$ cat src/rtl/proc_pkg.sv
// Shared constants and next-pc source encoding for the 8-bit processor core.
package proc_pkg;
  localparam int PC_W_DEFAULT        = 8;
  localparam int STACK_DEPTH_DEFAULT = 4;

  typedef enum logic [2:0] {
    NPC_HOLD,
    NPC_RET,
    NPC_CALL,
    NPC_JMP,
    NPC_INC
  } npc_src_t;
endpackage

$ cat src/rtl/call_stack.sv
// Return-address LIFO. top/full/empty are combinational from registered state.
// Pushes when full and pops when empty are ignored; the caller flags the error.
module call_stack #(
  parameter int DEPTH = 4,
  parameter int W     = 8,
  parameter int AW    = $clog2(DEPTH),
  parameter int DW    = $clog2(DEPTH) + 1
) (
  input  logic          clk,
  input  logic          async_reset_n,
  input  logic          push,
  input  logic          pop,
  input  logic [W-1:0]  push_data,
  output logic [W-1:0]  top,
  output logic [DW-1:0] depth,
  output logic          full,
  output logic          empty
);
  logic [W-1:0]  mem [DEPTH];
  logic [AW-1:0] wr_idx;
  logic [AW-1:0] top_idx;

  assign wr_idx  = depth[AW-1:0];
  assign top_idx = depth[AW-1:0] - AW'(1);
  assign top     = mem[top_idx];
  assign full    = (depth == DW'(DEPTH));
  assign empty   = (depth == '0);

  always_ff @(posedge clk or negedge async_reset_n) begin
    if (!async_reset_n) begin
      depth <= '0;
      for (int i = 0; i < DEPTH; i++) mem[i] <= '0;
    end else if (push && !full) begin
      mem[wr_idx] <= push_data;
      depth       <= depth + DW'(1);
    end else if (pop && !empty) begin
      depth <= depth - DW'(1);
    end
  end
endmodule

$ cat src/rtl/program_sequencer.sv
// Program counter and next-address select with call/return stack; pm_addr is combinational, pc lags it by one cycle.
// pm_ready=0 holds pc and ignores all strobes (wait-state memories).
module program_sequencer
  import proc_pkg::*;
#(
  parameter int PC_W        = PC_W_DEFAULT,
  parameter int STACK_DEPTH = STACK_DEPTH_DEFAULT,
  parameter int SDW         = $clog2(STACK_DEPTH) + 1
) (
  input  logic            clk,
  input  logic            async_reset_n,
  input  logic            jmp,
  input  logic            jmp_nz,
  input  logic            dont_jmp,
  input  logic            call,
  input  logic            ret,
  input  logic [3:0]      ir_nibble,
  input  logic            pm_ready,
  output logic [PC_W-1:0] pm_addr,
  output logic [PC_W-1:0] pc,
  output logic [PC_W-1:0] from_PS,
  output logic [SDW-1:0]  stack_depth,
  output logic            stack_err
);
  npc_src_t        src;
  logic            push, pop, err_set;
  logic            full, empty;
  logic [PC_W-1:0] inc, target, top, nxt;

  assign inc     = pc + PC_W'(1);
  assign target  = {pc[PC_W-1:4], ir_nibble};
  assign from_PS = pc;

  call_stack #(
    .DEPTH (STACK_DEPTH),
    .W     (PC_W)
  ) u_stack (
    .clk           (clk),
    .async_reset_n (async_reset_n),
    .push          (push),
    .pop           (pop),
    .push_data     (inc),
    .top           (top),
    .depth         (stack_depth),
    .full          (full),
    .empty         (empty)
  );

  // Simultaneous strobes fall through this priority chain silently.
  always_comb begin
    src     = NPC_INC;
    push    = 1'b0;
    pop     = 1'b0;
    err_set = 1'b0;
    if (!pm_ready) begin
      src = NPC_HOLD;
    end else if (ret) begin
      if (!empty) begin
        src = NPC_RET;
        pop = 1'b1;
      end else begin
        err_set = 1'b1;
      end
    end else if (call) begin
      src = NPC_CALL;
      if (!full) push = 1'b1;
      else       err_set = 1'b1;
    end else if (jmp || (jmp_nz && !dont_jmp)) begin
      src = NPC_JMP;
    end
  end

  always_comb begin
    case (src)
      NPC_HOLD:          nxt = pc;
      NPC_RET:           nxt = top;
      NPC_CALL, NPC_JMP: nxt = target;
      default:           nxt = inc;
    endcase
    // Memory sees address 0 for the whole reset, not pc+1.
    pm_addr = async_reset_n ? nxt : '0;
  end

  always_ff @(posedge clk or negedge async_reset_n) begin
    if (!async_reset_n) begin
      pc        <= '0;
      stack_err <= 1'b0;
    end else begin
      pc <= nxt;
      if (err_set) stack_err <= 1'b1;
    end
  end
endmodule
$ cat config.mk
export PLATFORM = ihp-sg13g2
export DESIGN_NAME = program_sequencer
export DESIGN_NICKNAME = d
export VERILOG_FILES = /design/src/rtl/proc_pkg.sv /design/src/rtl/call_stack.sv /design/src/rtl/program_sequencer.sv
export SDC_FILE = /design/constraint.sdc
export NUM_CORES = 1
export LEC_CHECK = 0
export ABC_CLOCK_PERIOD_IN_PS = 1700
export BUFFER_PORTS_ARGS = -buffer_cell sg13g2_buf_2
export CORE_ASPECT_RATIO = 1.4
export CORE_MARGIN = 24
export CORE_UTILIZATION = 25
export CTS_CLUSTER_SIZE = 8
export DETAILED_ROUTE_END_ITERATION = 16
export HOLD_SLACK_MARGIN = 0.06
export PLACE_DENSITY = 0.46
export REMOVE_ABC_BUFFERS = 1
export SYNTH_ARGS = -nofsm -noshare
export SYNTH_HDL_FRONTEND = slang
export SYNTH_SLANG_ARGS = --single-unit
$ cat constraint.sdc
create_clock -name clk -period 1.7 [get_ports clk]
set_clock_uncertainty 0.2 [all_clocks]
set_input_delay 0.085 -clock clk [delete_from_list [all_inputs] [get_ports clk]]
set_output_delay 0.085 -clock clk [all_outputs]
set_load 0.02 [all_outputs]
==> results.py <==
metrics = {
    "place": {
        "port_buffers": 39,
        "hpwl_mm": 7.30,
        "gp_congestion": 0.506,
    },
    "worst_setup_path": {
        "end_kind": "primary output",
        "cpLargestDelayFamily": "simple AND/OR/NAND/NOR gates",
        "cp_num_buf_inv": 3,
        "crit_path_frequent_cell": "buf_1",
        "worstPathMaxFanout": 5,
        "worstPathCellList": "and4_1 -> buf_1 -> nand3_1 -> buf_1 -> nor2_1 -> a22oi_1 -> a21oi_1 -> buf_2",
        "path_class": "flip-flop to primary output",
        "critPathRequiredTime_ns": 1.41,
        "cpPeakStageDelay_ns": 0.23,
        "arrival_ns": 1.31,
        "critPathLaunchType": "flip-flop",
        "crit_slowest_cell": "dfrbpq_1",
    },
    "sta": {
        "finalCriticalPeriod_ns": 1.60,
        "fanout_violations": 0,
        "rsz0062_at_grt": "no",
        "setup_viol": 0,
        "maxSlewViolCount": 0,
        "fin_setup_tns_ns": 0,
        "max_slew_margin_pct": 83.7,
        "max_freq_ghz": 0.626,
        "hold_viol": 0,
        "fin_crit_sh_pct": 94.0,
        "worstMarginPinSlew_ns": 0.409,
    },
    "pwr": {
        "finalPower_w": 0.00428,
        "power_density_mw_per_mm2": 862,
        "vdd_drop_max_mv": 4.82,
        "leakage_nw": 749,
    },
    "finish": {
        "multi_input_area_mm2": 0.00178,
        "drive_gt1_share_pct": 23.2,
        "diodes": 0,
        "layout.nets": 308,
        "area_growth_pct": 17.2,
        "register_area_mm2": 0.00216,
        "fill_cells": 1136,
    },
    "cts": {
        "clock_latency_ns": 0.18,
        "cts_tree": "built",
        "cts_buffer_depth": 2,
        "cts_sinks": 44,
        "cts.htree.levels": 3,
        "cts_made_buffers": 9,
        "clk_transition_reported_paths_ns": 0.03,
        "cts_root_buf": "buf_8",
    },
    "run_status": {
        "status": "finished, final reports clean",
    },
    "grt": {
        "grt_pass1_wl_mm": 14.2,
        "antenna_found_initial": 0,
        "grtUsageTotal_pct": 4.16,
        "grt_max_degree": 9,
        "grt_pass1_vias": 2025,
        "grt_overflow": 0,
    },
    "route": {
        "antenna_left": 0,
        "first_iter_violations": 60,
        "post_drt_wl_per_cell_um": 31.2,
        "routed-wl-metal4_um": 99,
        "finalWirelength_mm": 9.30,
        "via_per_inst": 6.34,
        "firstDrtPassIters": 4,
        "wl_metal3_mm": 4.01,
        "drc": 0,
        "wl_metal2_mm": 5.19,
        "vias": 1890,
    },
    "logic_synthesis": {
        "synth_xor_area_share_pct": 2.74,
        "synth.ff_latch_count": 44,
        "synthSimpleGateAreaFrac_pct": 16.9,
        "ys_seq_area_share_pct": 50.9,
        "syn_inst": 222,
        "avgSynthCellArea_um2": 19.1,
        "synth_comb_area_leader": "simple AND/OR/NAND/NOR gates",
        "synth_top_cell_area_share_pct": 50.9,
        "yosys.area.top_type": "dfrbpq_1",
        "synthMuxAreaShare_pct": 9.76,
        "ys_types": 33,
        "syn_area_mm2": 0.00424,
        "synth_area_leaders": "dfrbpq_1 51%, mux4_1 7.2%, a21oi_1 6.6%, nor2_1 5.1%, buf_8 2.8%",
        "synth_warnings": 1,
        "synth-compound-area-share_pct": 12.5,
    },
    "die": {
        "dieArea_mm2": 0.0319,
        "nWellTaps": 0,
        "num_io_pins": 40,
        "initial_core_util_pct": 25.5,
        "die_w_um": 158,
        "rows": 40,
        "coreArea_mm2": 0.0166,
        "die_y_um": 202,
    },
    "flow_run": {
        "cap_viol_max_count": 0,
    },
    "min_path": {
        "hold_class": "input pin to flip-flop",
    },
}
-- area by class of cell --
cell class | count | area share [%]
inverter | 6 | 0.694
clock buffer | 9 | 4.28
clock inverter | 4 | 0.439
timing repair buffer | 81 | 15.3
sequential | 44 | 43.5
multi-input combinational | 154 | 35.8
-- Yosys cell counts, drive strengths merged --
| library cell | number |
|---|---|
| nor3 | 6 |
| a221oi | 3 |
| mux2 | 6 |
| a21o | 2 |
| nand2b | 7 |
| or2 | 2 |
| and2 | 6 |
| xnor2 | 3 |
| and4 | 1 |
| nor2 | 35 |
| a21oi | 34 |
| xor2 | 5 |
| mux4 | 8 |
| a22oi | 6 |
| nand4 | 3 |
| nand3 | 5 |
| nor4 | 1 |
| buf | 18 |
| inv | 6 |
| nor2b | 3 |
| nand2 | 9 |
| or4 | 1 |
| o21ai | 8 |
| dfrbpq | 44 |
-- worst min-delay path, delay by kind of cell --
family	cells	cell delay (ns)
AND/OR/NAND/NOR	2	0.14
multiplexers	1	0.12
buffers and inverters	1	0.08
-- cells in the final DEF, fill, tap and decap left out, types with 3 or more instances in the layout --
cell / instances
dfrbpq_1: 43
buf_2: 42
a21oi_1: 31
nor2_1: 30
buf_1: 29
buf_8: 10
nand2_1: 9
inv_1: 9
o21ai_1: 8
mux4_1: 8
dlygate4sd3_1: 8
and2_1: 6
a22oi_1: 6
mux2_1: 6
nand2b_1: 5
nand3_1: 5
xor2_1: 5
nor2_2: 5
nor3_2: 3
nor3_1: 3
xnor2_1: 3
nor2b_1: 3
a221oi_1: 3
nand4_1: 3
a21oi_2: 3
-- sequential cells by signal (all words and copies together), names as in the netlist --
name	cells
u_stack.mem	32
from_PS	8
u_stack.depth	3
stack_err	1
-- through the flow --
step	area (um^2)	setup WS, ns	instances	hold slack [ns]	util, %
finish	4960	0.103	298	0.0842	29.9
global route	4960	0.000915	298	0.0936	29.9
CTS	4960	0.0143	297	0.0834	29.8
detailed placement	4580	0.153	275	0.0951	27.6
global placement	4580	0.160	275	0.0919	27.6
floorplan	3970	0.0560	204	-0.0180	-
-- kinds of logic (layout without fill, tap and decap cells) --
kind of cell,after synthesis,count (layout)
AND/OR/NAND/NOR,79,79
multiplexers,14,14
XOR/XNOR,8,8
buffers and inverters,24,100
AO/OA/AOI/OAI,53,53
flip-flops,44,44
-- metal layers --
| metal | GRT usage (%) | share of wire [%] |
|---|---|---|
| Metal2 | 10.8 | 56 |
| Metal5 | 0 | 0 |
| Metal4 | 0.0691 | 1.1 |
| Metal3 | 6.23 | 43 |
-- where the power goes --
group          total (W)  internal (W)  switching (W)
registers        0.00226       0.00205       0.000209
clock network   0.000666      0.000396       0.000270
logic            0.00135      0.000632       0.000719
-- path summary, 6_finish.rpt --
| check | from | end | slack [ns] | cells after the start |
|---|---|---|---|---|
| worst max-delay path | from_PS[3]$_DFF_PN0_ | pm_addr[6] | 0.10 | 8 |
| worst min-delay path | pm_ready | u_stack.depth[2]$_DFFE_PN0P_ | 0.08 | 4 |
| worst max register to register | u_stack.depth[1]$_DFFE_PN0P_ | u_stack.mem[30]$_DFFE_PN0P_ | 0.15 | 6 |
| worst min register to register | u_stack.mem[4]$_DFFE_PN0P_ | u_stack.mem[4]$_DFFE_PN0P_ | 0.10 | 2 |
| max in group asynchronous | async_reset_n | from_PS[3]$_DFF_PN0_ | 0.86 | 3 |
| min in group asynchronous | async_reset_n | u_stack.mem[23]$_DFFE_PN0P_ | 0.10 | 2 |
-- repair_timing --
action,CTS,global route
endpoints found under the setup margin,1,2
hold buffers,8,0
setup buffers,1,1
resized for setup,0,1
hold endpoints to repair,7,0
pin swaps,1,2
Power figures use the tool's default switching activity.
